[config.mk]
export PLATFORM = ihp-sg13g2
export DESIGN_NAME = shift_sequencer_flat
export DESIGN_NICKNAME = d
export VERILOG_FILES = /design/src/rtl/shift_sequencer_pkg.sv /design/src/rtl/shift_sequencer_if.sv /design/src/rtl/shift_sequencer.sv /design/src/flat_wrapper.sv
export SDC_FILE = /design/constraint.sdc
export NUM_CORES = 1
export LEC_CHECK = 0
export ABC_CLOCK_PERIOD_IN_PS = 2000
export BUFFER_PORTS_ARGS = -buffer_cell sg13g2_buf_4
export CELL_PAD_IN_SITES_DETAIL_PLACEMENT = 0
export CELL_PAD_IN_SITES_GLOBAL_PLACEMENT = 2
export CORE_UTILIZATION = 38
export CTS_CLUSTER_SIZE = 8
export DETAILED_ROUTE_END_ITERATION = 16
export GPL_TIMING_DRIVEN = 0
export PLACE_DENSITY_LB_ADDON = 0.1
export SYNTH_ARGS = -nofsm -noshare
export SYNTH_HDL_FRONTEND = slang
export SYNTH_SLANG_ARGS = --single-unit
[constraint.sdc]
create_clock -name CLK -period 2 [get_ports CLK]
set_input_delay 0.4 -clock CLK [delete_from_list [all_inputs] [get_ports CLK]]
set_output_delay 0.4 -clock CLK [all_outputs]
set_load 0.1 [all_outputs]
[src/rtl/shift_sequencer_pkg.sv]
// Shared constants for the iterative shift sequencer: FSM state encoding and
// the Shift_Unit function codes it drives on SU_ALU_FUN.
package shift_seq_pkg;

  localparam int STATE_W = 2;
  localparam int FUN_W   = 2;

  localparam logic [STATE_W-1:0] IDLE  = 2'd0;
  localparam logic [STATE_W-1:0] ISSUE = 2'd1;
  localparam logic [STATE_W-1:0] WAIT  = 2'd2;
  localparam logic [STATE_W-1:0] DONE  = 2'd3;

  localparam logic [FUN_W-1:0] SHR_A = 2'b00;
  localparam logic [FUN_W-1:0] SHL_A = 2'b01;
  localparam logic [FUN_W-1:0] SHR_B = 2'b10;
  localparam logic [FUN_W-1:0] SHL_B = 2'b11;

endpackage

[src/rtl/shift_sequencer_if.sv]
// Request/result handshake plus the Shift_Unit drive/return lines of the
// shift sequencer, bundled so the parent wires one port.
interface shift_sequencer_if #(
  parameter int Width     = 16,
  parameter int Amt_Width = 5
) ();
  import shift_seq_pkg::*;

  logic                 Req_Valid;
  logic                 Req_Ready;
  logic [Width-1:0]     Req_Data;
  logic                 Req_Dir;
  logic [Amt_Width-1:0] Req_Amount;
  logic                 Abort;
  logic                 Res_Valid;
  logic                 Res_Ready;
  logic [Width-1:0]     Res_Data;
  logic                 Busy;
  logic [Width-1:0]     SU_A;
  logic [Width-1:0]     SU_B;
  logic [FUN_W-1:0]     SU_ALU_FUN;
  logic                 SU_Enable;
  logic [Width-1:0]     SU_OUT;
  logic                 SU_Flag;

  // master: the surroundings (request source, result sink, Shift_Unit side)
  modport master (
    output Req_Valid, Req_Data, Req_Dir, Req_Amount, Abort, Res_Ready,
           SU_OUT, SU_Flag,
    input  Req_Ready, Res_Valid, Res_Data, Busy, SU_A, SU_B, SU_ALU_FUN,
           SU_Enable
  );

  // slave: the sequencer itself
  modport slave (
    input  Req_Valid, Req_Data, Req_Dir, Req_Amount, Abort, Res_Ready,
           SU_OUT, SU_Flag,
    output Req_Ready, Res_Valid, Res_Data, Busy, SU_A, SU_B, SU_ALU_FUN,
           SU_Enable
  );

endinterface

[src/rtl/shift_sequencer.sv]
// Multi-bit logical shifter that steps an external 1-bit registered Shift_Unit
// once per ISSUE/WAIT pair; operand always goes through the A path.
module shift_sequencer
  import shift_seq_pkg::*;
#(
  parameter int Width     = 16,
  parameter int Amt_Width = 5
) (
  input  logic              CLK,
  input  logic              RST,
  shift_sequencer_if.slave  bus
);

  localparam logic [Amt_Width-1:0] AMT_ZERO  = '0;
  localparam logic [Amt_Width-1:0] AMT_ONE   = Amt_Width'(1);
  localparam logic [Amt_Width-1:0] WIDTH_AMT = Amt_Width'(Width);

  logic [STATE_W-1:0]   state_reg,     state_next;
  logic [Width-1:0]     work_reg,      work_next;
  logic                 dir_reg,       dir_next;
  logic [Amt_Width-1:0] count_reg,     count_next;
  logic [Width-1:0]     res_data_reg,  res_data_next;
  logic                 res_valid_reg, res_valid_next;
  logic                 su_enable_reg, su_enable_next;
  logic [Width-1:0]     su_a_reg,      su_a_next;
  logic [FUN_W-1:0]     su_fun_reg,    su_fun_next;

  always_comb begin
    state_next     = state_reg;
    work_next      = work_reg;
    dir_next       = dir_reg;
    count_next     = count_reg;
    res_data_next  = res_data_reg;
    res_valid_next = res_valid_reg;
    su_enable_next = su_enable_reg;
    su_a_next      = su_a_reg;
    su_fun_next    = su_fun_reg;

    // Abort wins over every other transition, including an IDLE accept.
    if (bus.Abort) begin
      state_next     = IDLE;
      res_valid_next = 1'b0;
      su_enable_next = 1'b0;
      su_a_next      = '0;
    end else begin
      case (state_reg)
        IDLE: begin
          if (bus.Req_Valid) begin
            work_next  = bus.Req_Data;
            dir_next   = bus.Req_Dir;
            count_next = bus.Req_Amount;
            if (bus.Req_Amount == AMT_ZERO) begin
              state_next     = DONE;
              res_data_next  = bus.Req_Data;
              res_valid_next = 1'b1;
            end else if (bus.Req_Amount >= WIDTH_AMT) begin
              state_next     = DONE;
              res_data_next  = '0;
              res_valid_next = 1'b1;
            end else begin
              // Outputs are registered, so the first ISSUE drive is set up here.
              state_next     = ISSUE;
              su_enable_next = 1'b1;
              su_a_next      = bus.Req_Data;
              su_fun_next    = bus.Req_Dir ? SHL_A : SHR_A;
            end
          end
        end

        ISSUE: begin
          state_next     = WAIT;
          su_enable_next = 1'b1;
          su_a_next      = work_reg;
          su_fun_next    = dir_reg ? SHL_A : SHR_A;
        end

        WAIT: begin
          if (bus.SU_Flag) begin
            work_next  = bus.SU_OUT;
            count_next = count_reg - AMT_ONE;
            if (count_reg == AMT_ONE) begin
              state_next     = DONE;
              res_data_next  = bus.SU_OUT;
              res_valid_next = 1'b1;
              su_enable_next = 1'b0;
              su_a_next      = '0;
            end else begin
              state_next = ISSUE;
              su_a_next  = bus.SU_OUT;
            end
          end
        end

        DONE: begin
          if (bus.Res_Ready) begin
            state_next     = IDLE;
            res_valid_next = 1'b0;
          end
        end

        default: begin
          state_next     = IDLE;
          res_valid_next = 1'b0;
          su_enable_next = 1'b0;
          su_a_next      = '0;
        end
      endcase
    end
  end

  always_ff @(posedge CLK) begin
    if (RST) begin
      state_reg     <= IDLE;
      work_reg      <= '0;
      dir_reg       <= 1'b0;
      count_reg     <= '0;
      res_data_reg  <= '0;
      res_valid_reg <= 1'b0;
      su_enable_reg <= 1'b0;
      su_a_reg      <= '0;
      su_fun_reg    <= SHR_A;
    end else begin
      state_reg     <= state_next;
      work_reg      <= work_next;
      dir_reg       <= dir_next;
      count_reg     <= count_next;
      res_data_reg  <= res_data_next;
      res_valid_reg <= res_valid_next;
      su_enable_reg <= su_enable_next;
      su_a_reg      <= su_a_next;
      su_fun_reg    <= su_fun_next;
    end
  end

  assign bus.Req_Ready  = (state_reg == IDLE);
  assign bus.Busy       = (state_reg != IDLE);
  assign bus.Res_Valid  = res_valid_reg;
  assign bus.Res_Data   = res_data_reg;
  assign bus.SU_A       = su_a_reg;
  assign bus.SU_B       = '0;
  assign bus.SU_ALU_FUN = su_fun_reg;
  assign bus.SU_Enable  = su_enable_reg;

endmodule

[src/flat_wrapper.sv]
// flat-port wrapper written by rule: the top's interface ports become plain ports
module shift_sequencer_flat import shift_seq_pkg::*;
#(
  parameter int Width     = 16,
  parameter int Amt_Width = 5
)
  (CLK, RST, bus_Req_Valid, bus_Req_Data, bus_Req_Dir, bus_Req_Amount, bus_Abort, bus_Res_Ready, bus_SU_OUT, bus_SU_Flag, bus_Req_Ready, bus_Res_Valid, bus_Res_Data, bus_Busy, bus_SU_A, bus_SU_B, bus_SU_ALU_FUN, bus_SU_Enable);
  shift_sequencer_if #(.Width(Width), .Amt_Width(Amt_Width)) bus_i ();
  input  logic CLK;
  input  logic RST;
  input wire logic [$bits(bus_i.Req_Valid)-1:0] bus_Req_Valid;
  input wire logic [$bits(bus_i.Req_Data)-1:0] bus_Req_Data;
  input wire logic [$bits(bus_i.Req_Dir)-1:0] bus_Req_Dir;
  input wire logic [$bits(bus_i.Req_Amount)-1:0] bus_Req_Amount;
  input wire logic [$bits(bus_i.Abort)-1:0] bus_Abort;
  input wire logic [$bits(bus_i.Res_Ready)-1:0] bus_Res_Ready;
  input wire logic [$bits(bus_i.SU_OUT)-1:0] bus_SU_OUT;
  input wire logic [$bits(bus_i.SU_Flag)-1:0] bus_SU_Flag;
  output wire logic [$bits(bus_i.Req_Ready)-1:0] bus_Req_Ready;
  output wire logic [$bits(bus_i.Res_Valid)-1:0] bus_Res_Valid;
  output wire logic [$bits(bus_i.Res_Data)-1:0] bus_Res_Data;
  output wire logic [$bits(bus_i.Busy)-1:0] bus_Busy;
  output wire logic [$bits(bus_i.SU_A)-1:0] bus_SU_A;
  output wire logic [$bits(bus_i.SU_B)-1:0] bus_SU_B;
  output wire logic [$bits(bus_i.SU_ALU_FUN)-1:0] bus_SU_ALU_FUN;
  output wire logic [$bits(bus_i.SU_Enable)-1:0] bus_SU_Enable;
  assign bus_i.Req_Valid = bus_Req_Valid;
  assign bus_i.Req_Data = bus_Req_Data;
  assign bus_i.Req_Dir = bus_Req_Dir;
  assign bus_i.Req_Amount = bus_Req_Amount;
  assign bus_i.Abort = bus_Abort;
  assign bus_i.Res_Ready = bus_Res_Ready;
  assign bus_i.SU_OUT = bus_SU_OUT;
  assign bus_i.SU_Flag = bus_SU_Flag;
  assign bus_Req_Ready = bus_i.Req_Ready;
  assign bus_Res_Valid = bus_i.Res_Valid;
  assign bus_Res_Data = bus_i.Res_Data;
  assign bus_Busy = bus_i.Busy;
  assign bus_SU_A = bus_i.SU_A;
  assign bus_SU_B = bus_i.SU_B;
  assign bus_SU_ALU_FUN = bus_i.SU_ALU_FUN;
  assign bus_SU_Enable = bus_i.SU_Enable;
  shift_sequencer #(.Width(Width), .Amt_Width(Amt_Width)) u_core (.CLK(CLK), .RST(RST), .bus(bus_i));
endmodule
==> results.cfg, run 1 <==
[routing]
drc_errors = 0
postRouteWirelength_mm = 18.3
routedWlPerCell_um = 28.6
ant_nets = 0
drtIter0Drc = 172
vias_per_cell = 5.83
dr.pass1.iters = 6
vias = 3732

[grt]
grt_overflow_total = 0
grt_pass1_vias = 3830
grt_max_degree = 17
grt_usage = 0.0871
antenna_found_initial = 0
grt_pass1_wl_mm = 27.4

[setup_path]
reg2reg_from = u_core.state_reg[1]
crit_fanout = 8
cp_common_cell = buf_2
crit_arrival_ps = 2020
r2r_slack_ps = 190
critPathLaunchType = register
crit_slowest_cell = buf_1
end_kind = register
slowest_delay_ps = 220
critical_path.cell_chain = buf_8 -> buf_1 -> buf_2 -> buf_1 -> buf_2 -> buf_2 -> and2_1 -> a21oi_1 -> o21ai_1 -> a21o_1
crit_required_ps = 2210
crit_start = u_core.state_reg[1]
critPathKind = reg2reg

[clocking]
clkLatencyLatePin_ps = 330
clk_pin_slew_worst_paths_ps = 30
clockBufferDepth = 2
cts_tree = built
numClockSinks = 59
cts-root-buf = buf_4
ctsHoldBuffers = 0
h-tree-depth = 4
cts_made_buffers = 17

[sta]
fin_ws_ps = 192
layout_min_cycle_time_ps = 1810
rsz0062_at_grt = no
fin_crit_sh = 0.904
fmax_ghz = 0.553
finalSetupTns_ps = 0
whs_ps = 298
setup_viol = 0
max-slew-margin-rel = 0.839
tightest_slew_ps = 403
drv_fanout = 1
hold_violations = 0
clock-skew-final_ps = 3.83
final_max_slew_viol_count = 0

[final_layout]
diodes = 0
drive_above_1_share = 0.195
fillers = 1051
nets = 681
area_growth_pct = 33.6

[floorplan]
rows = 35
die_w_um = 170
pin_count = 98
die_h_um = 170
n_tap_cell = 0
coreArea_sq_um = 17800
die_area_sq_um = 28900
initial_utilization = 0.389

[status]
violations = max-fanout violations
status = finished, violations left

[logic_synthesis]
synth_top_area_share = 0.417
syn_inst = 434
synth.most_common_cell = dfrbpq_1
seq_area_frac_synth = 0.417
avgSynthCellArea_sq_um = 16.0
synth_seq_cells = 59
netlist_area_sq_um = 6920
yosys_warnings = 1
yosys.area.top_type = dfrbpq_1
ys_types = 32
synthTopCellsByArea = dfrbpq_1, mux2_1, a221oi_1
ys.flop_type = dfrbpq_1
ys_top_cells_by_count = dfrbpq_1, a221oi_1, nor2_1, mux2_1, buf_1

[place]
dp_slack_ps = 121
finalWeightedCongestion = 0.496
hpwl_mm = 14.7
io_buffer_count = 78

[worst_hold_path]
hold_start = u_core.bus.SU_Enable
hp-class = reg2reg

[power_and_ir_drop]
power.total_uw = 3320
p_per_area_nw_per_um2 = 359
leakage_uw = 0.584
ir_drop_v = 0.00916

[flow_run]
cap_viol_max_count = 0
-- cells by family (layout without fill, tap and decap cells) --
kind of cell           after synthesis  in the layout  share of synthesized area
AOI/OAI and AO/OA                  107            107                      0.180
buffers and inverters               83            215                      0.107
DFF                                 59             59                      0.417
muxes                               38             38                     0.0996
other                                2             76                    0.00210
and+or+nand+nor                    145            145                      0.193
-- stage by stage --
stage,std cells,util,instance area (sq um)
after floorplan,508,-,7460
after global placement,586,0.483,8590
after detailed placement,618,0.496,8830
after CTS,640,0.520,9240
after global routing,640,0.520,9250
final,640,0.520,9250
-- final cells by class --
| type | count | area (sq um) | share of cell area |
|---|---|---|---|
| plain buffers | 60 | 613 | 0.0663 |
| clock buffers | 17 | 392 | 0.0424 |
| clock inverters | 5 | 27.2 | 0.00294 |
| inverters | 23 | 131 | 0.0141 |
| multi-input cells | 290 | 3270 | 0.354 |
| flip-flops and latches | 59 | 2890 | 0.313 |
| tie cells | 76 | 552 | 0.0596 |
| repair buffers | 110 | 1370 | 0.148 |
-- power by group --
part           switching, uW  internal (uW)
Combinational            412            220
Sequential              23.9           1680
Clock                    375            609
-- worst paths after layout --
path | end | depth (start not counted)
worst max-delay path | u_core.bus.SU_A[8] | 10
worst min-delay path | u_core.bus.SU_Enable | 2
worst max register to register | u_core.bus.SU_A[8] | 10
worst min register to register | u_core.bus.SU_Enable | 2
-- layer usage --
layer	global-route usage	routed length, um
Metal5	0	0
Metal4	0.00332	801
Metal3	0.133	7830
Metal2	0.222	9650
-- worst max-delay path: cells and delay by family (launching register included) --
kind	cells	cell delay, ps
AO/OA/AOI/OAI	3	370
buffers and inverters	6	990
flip-flops	1	200
AND/OR/NAND/NOR	1	120
-- cell usage in the layout (no fill, tap or decap), types with 3 or more instances in the layout --
cell type | netlist | final
and3_1 | 3 | 3
a221oi_1 | 40 | 40
tiehi | 1 | 59
inv_1 | 22 | 27
nand2_1 | 22 | 22
a21oi_1 | 23 | 23
and2_1 | 19 | 19
buf_1 | 35 | 65
and4_1 | 15 | 15
buf_8 | 4 | 20
dfrbpq_1 | 59 | 59
nor3_1 | 18 | 18
o21ai_1 | 27 | 27
nand2b_1 | 11 | 11
nor2b_1 | 3 | 3
or2_1 | 6 | 6
buf_4 | 7 | 86
mux2_1 | 38 | 38
tielo | 1 | 17
buf_2 | 13 | 15
nor2_1 | 39 | 39
a21o_1 | 16 | 16
-- timing repair --
| action | CTS | global route |
|---|---|---|
| endpoints found under the setup margin | 0 | 4 |
| setup buffers | 0 | 0 |
| endpoints found under the hold margin | 0 | 0 |
| resized for setup | 0 | 2 |
Power figures use the tool's default switching activity.
==> run 2, diff against run 1 <==
ABC_AREA = 1   (was not set)
CORE_UTILIZATION = 36   (was 38)
SLEW_MARGIN = 10   (was not set)
==> run 2 against run 1 <==
Routed wire length fell by 9.6%. Register-to-register slack worse by 30 ps. Sequential share of layout area up 2.8 points. Non-clock buffer count shrank 22. Die area decreased by 4.3%. Total power down 1.9%. Synthesized cell count is 2.3% higher. Critical path depth increased by 2. Largest power group unchanged. Via count shrank 9.3%. First-iteration DRC count decreased by 9.3%. The flow still finishes with violations (max-fanout violations). Highest routed layer unchanged. Hold slack worse by 33 ps. Largest cell class is now registers. Utilization decreased by 1.6 points.
==> results.cfg, run 2 <==
[routing]
top_layer = Metal4
vias = 3385
dr.pass1.iters = 4
metal3WireLength_mm = 7.85
drc_errors = 0
postRouteWirelength_mm = 16.5
drt-metal2-wl_mm = 8.21
drtIter0Drc = 156
route.metal4.wl_um = 462
ant_nets = 0
routedWlPerCell_um = 25.6
vias_per_cell = 5.26

[setup_path]
crit_fanout = 8
crit_required_ps = 2200
reg2reg_from = u_core.state_reg[1]
critPathKind = reg2reg
crit_start = u_core.state_reg[1]
critPathLaunchType = register
crit_arrival_ps = 2040
end_kind = register

[place]
finalWeightedCongestion = 0.507
dp_slack_ps = 149
hpwl_mm = 13.6
io_buffer_count = 79

[final_layout]
final_util = 0.504
area_growth_pct = 36.8
final_cell_mix = buf_4, nand2_1, dfrbpq_1, tiehi
final_common_cell = buf_4
nets = 685
drive_above_1_share = 0.224
diodes = 0

[floorplan]
n_tap_cell = 0
die_area_sq_um = 27700
pin_count = 98
initial_utilization = 0.369
coreArea_sq_um = 16800
die_h_um = 166
rows = 34
die_w_um = 166

[clocking]
post-cts-setup-buffer-count = 0
cts-root-buf = buf_4
h-tree-depth = 4
clkLatencyLatePin_ps = 330
clk_pin_slew_worst_paths_ps = 30
cts_tree = built
clockBufferDepth = 2
ctsHoldBuffers = 0
cts_made_buffers = 17
ctsResizeCount = 0
numClockSinks = 59

[sta]
rsz0062_at_grt = no
tightest_slew_ps = 293
max-slew-margin-rel = 0.883
final_max_slew_viol_count = 0
setup_viol = 0
layout_min_cycle_time_ps = 1840
whs_ps = 265
fmax_ghz = 0.543
fin_crit_sh = 0.920
hold_violations = 0
drv_fanout = 1
clock-skew-final_ps = 6.06
fin_ws_ps = 159
finalSetupTns_ps = 0

[logic_synthesis]
netlist_area_sq_um = 6210
avgSynthCellArea_sq_um = 14.0
synth.most_common_cell = nand2_1
yosys.area.top_type = dfrbpq_1
syn_inst = 444
ys_types = 26
ys.flop_type = dfrbpq_1
synth_seq_cells = 59
yosys_warnings = 1
synth_top_area_share = 0.466
ys_top_cells_by_count = nand2_1, dfrbpq_1, a21oi_1, o21ai_1, inv_1
seq_area_frac_synth = 0.466
synthTopCellsByArea = dfrbpq_1, nand2_1, a21oi_1

[status]
status = finished, violations left
violations = max-fanout violations

[power_and_ir_drop]
p_per_area_nw_per_um2 = 384
ir_drop_v = 0.00772
leakage_uw = 0.563

[grt]
grt_max_degree = 17
antenna_found_initial = 0
grt_usage = 0.0831
grt_pass1_wl_mm = 25.2
grt_pass1_vias = 3621
grt_overflow_total = 0

[flow_run]
cap_viol_max_count = 0

[worst_hold_path]
hp-class = in2reg
hold_start = bus_Req_Dir
==> run 2: metrics by stage <==
stage	area [sq um]	cells	power [uW]
final	8490	644	3260
after detailed placement	8070	622	2300
after CTS	8490	644	3280
after global placement	7890	597	2270
after floorplan	6750	518	2110
after global routing	8490	644	3390
==> run 2: power breakdown <==
part           internal [uW]  switching [uW]  total [uW]
sequential              1680            27.1        1710
clock                    609             366         975
combinational            186             390         576
total                   2480             783        3260
==> run 2: kinds of logic (layout without fill, tap and decap cells) <==
kind of cell / after synthesis / count (layout) / share of synthesized area
simple gates: 180 / 180 / 0.243
compound gates: 124 / 124 / 0.194
buf+inv: 79 / 205 / 0.0944
flops: 59 / 59 / 0.466
other cells: 2 / 76 / 0.00234
==> run 2: path summary, 6_finish.rpt <==
path / to / slack, ps / cells after the start
worst min-delay path: u_core.dir_reg / 270 / 3
worst max register to register: u_core.count_reg[2] / 160 / 12
worst max-delay path: u_core.count_reg[2] / 160 / 12
worst min register to register: u_core.bus.SU_Enable / 310 / 2
==> run 2: area by class of cell <==
cell class | count | area (sq um)
fill | 1035 | 8350
sequential | 59 | 2890
multi-input combinational | 304 | 2720
timing repair buffer | 104 | 1330
tie | 76 | 552
clock buffer | 17 | 392
buffer | 44 | 390
inverter | 35 | 196
clock inverter | 5 | 27.2
==> run 2: critical path, cell delays in order (launching register included) <==
cell,delay (ps)
dfrbpq_1,240
inv_2,70
nor2_2,70
buf_1,200
nand2b_2,60
nand2_2,60
nor2b_2,90
buf_2,130
buf_1,220
buf_4,170
buf_1,210
nand2b_1,110
a21oi_1,90
==> run 2: per-layer routing <==
layer   vias to the layer above  global-route usage
Metal1                     1815                   -
Metal2                     1505               0.200
Metal3                       65               0.137
Metal4                        0             0.00213
Metal5                        -                   0
==> run 3, diff against run 2 <==
CORE_MARGIN = 18   (was not set)
MAX_ROUTING_LAYER = Metal4   (was not set)
==> run 3 against run 2 <==
The run still ends with max-fanout violations unresolved. Cell area about the same. First-iteration DRC count increased by 17%. Largest cell class unchanged. Sequential cell count unchanged. Register-to-register slack improved by 40 ps. Clock power about the same. Utilization about the same. Total power increased by 0.12%. Non-clock buffer count unchanged.
==> results.cfg, run 3 (same netlist as run 2, synthesis figures left out) <==
[routing]
routedWlPerCell_um = 25.8
postRouteWirelength_mm = 16.6
vias_per_cell = 5.29
drtIter0Drc = 183
dr.pass1.iters = 4
ant_nets = 0
vias = 3405
drc_errors = 0

[clocking]
h-tree-depth = 4
numClockSinks = 59
clk_pin_slew_worst_paths_ps = 30
clockBufferDepth = 2
ctsHoldBuffers = 0
post-cts-setup-buffer-count = 0
cts_made_buffers = 17
ctsResizeCount = 0
cts-root-buf = buf_4
cts_tree = built
clkLatencyLatePin_ps = 330

[sta]
finalSetupTns_ps = 0
rsz0062_at_grt = no
final_max_slew_viol_count = 0
fmax_ghz = 0.554
max-slew-margin-rel = 0.892
fin_ws_ps = 195
fin_crit_sh = 0.902
clock-skew-final_ps = 3.30
tightest_slew_ps = 270
setup_viol = 0
drv_fanout = 1
layout_min_cycle_time_ps = 1800
hold_violations = 0

[grt]
grt_overflow_total = 0
grt_max_degree = 17
grt_pass1_wl_mm = 25.6
grt_usage = 0.116
grt_pass1_vias = 3725
antenna_found_initial = 0

[floorplan]
die_area_sq_um = 28000
pin_count = 98
die_h_um = 167
coreArea_sq_um = 16800
die_w_um = 167
initial_utilization = 0.369
rows = 34
n_tap_cell = 0

[place]
io_buffer_count = 79
place_inst = 622
placed_area_sq_um = 8070
hpwl_mm = 13.5
dp_slack_ps = 110
finalWeightedCongestion = 0.625

[setup_path]
end_kind = register
critPathLaunchType = register
path_buf_inv = 6
critPathKind = reg2reg
slowest_delay_ps = 240
crit_required_ps = 2190
crit_fanout = 8
crit_arrival_ps = 2000
critical_path.cell_chain = inv_2 -> nor2_2 -> buf_1 -> nand2b_2 -> nand2_2 -> nor2b_2 -> buf_2 -> buf_2 -> buf_4 -> buf_1 -> nand2b_1 -> a21oi_1
path_delay_family = buffers and inverters
crit_slowest_cell = dfrbpq_1

[power_and_ir_drop]
p_per_area_nw_per_um2 = 384
ir_drop_v = 0.0133
leakage_uw = 0.564
power.total_uw = 3260

[final_layout]
diodes = 0
final_cell_mix = buf_4, nand2_1, dfrbpq_1, tiehi, a21oi_1
area_growth_pct = 36.8
nets = 685
final_common_cell = buf_4
drive_above_1_share = 0.225
fin_area_sq_um = 8500
fin_cells = 644

[worst_hold_path]
hp-class = in2reg

[status]
violations = max-fanout violations
status = finished, violations left

[flow_run]
cap_viol_max_count = 0
run 3: worst paths after layout:
path,start,end,slack [ps],cells past startpoint
max,u_core.state_reg[1],u_core.count_reg[2],200,12
min,bus_Req_Dir,u_core.dir_reg,260,3
max reg2reg,u_core.state_reg[1],u_core.count_reg[2],200,12
min reg2reg,u_core.bus.SU_Enable,u_core.bus.SU_Enable,300,2
run 3: metal layers:
| metal | share of wire | GRT usage | wire length, um |
|---|---|---|---|
| Metal2 | 0.51 | 0.201 | 8500 |
| Metal3 | 0.47 | 0.139 | 7850 |
| Metal4 | 0.014 | 0.000652 | 238 |
| Metal5 | 0 | - | 0 |
run 3: stage by stage:
step | hold WS [ps] | utilization
2_1_floorplan | 280 | -
3_3_place_gp | 287 | 0.469
3_5_place_dp | 288 | 0.479
4_1_cts | 247 | 0.504
5_1_grt | 257 | 0.504
6_report | 258 | 0.504
run 3: tightest hold or removal path, delay by kind of cell:
| family | cells | cell delay, ps |
|---|---|---|
| buffers and inverters | 2 | 100 |
| AO/OA/AOI/OAI | 1 | 50 |
run 3: final cells by class:
| cell class | count | area [sq um] |
|---|---|---|
| fillers | 1025 | 8350 |
| inverters | 35 | 196 |
| clock inverters | 5 | 27.2 |
| clock buffers | 17 | 392 |
| repair buffers | 104 | 1330 |
| plain buffers | 44 | 390 |
| tie cells | 76 | 552 |
| flip-flops and latches | 59 | 2890 |
| multi-input cells | 304 | 2720 |
run 3: power breakdown:
group	switching (uW)	internal, uW
combinational	391	186
sequential	26.9	1680
clock	368	609
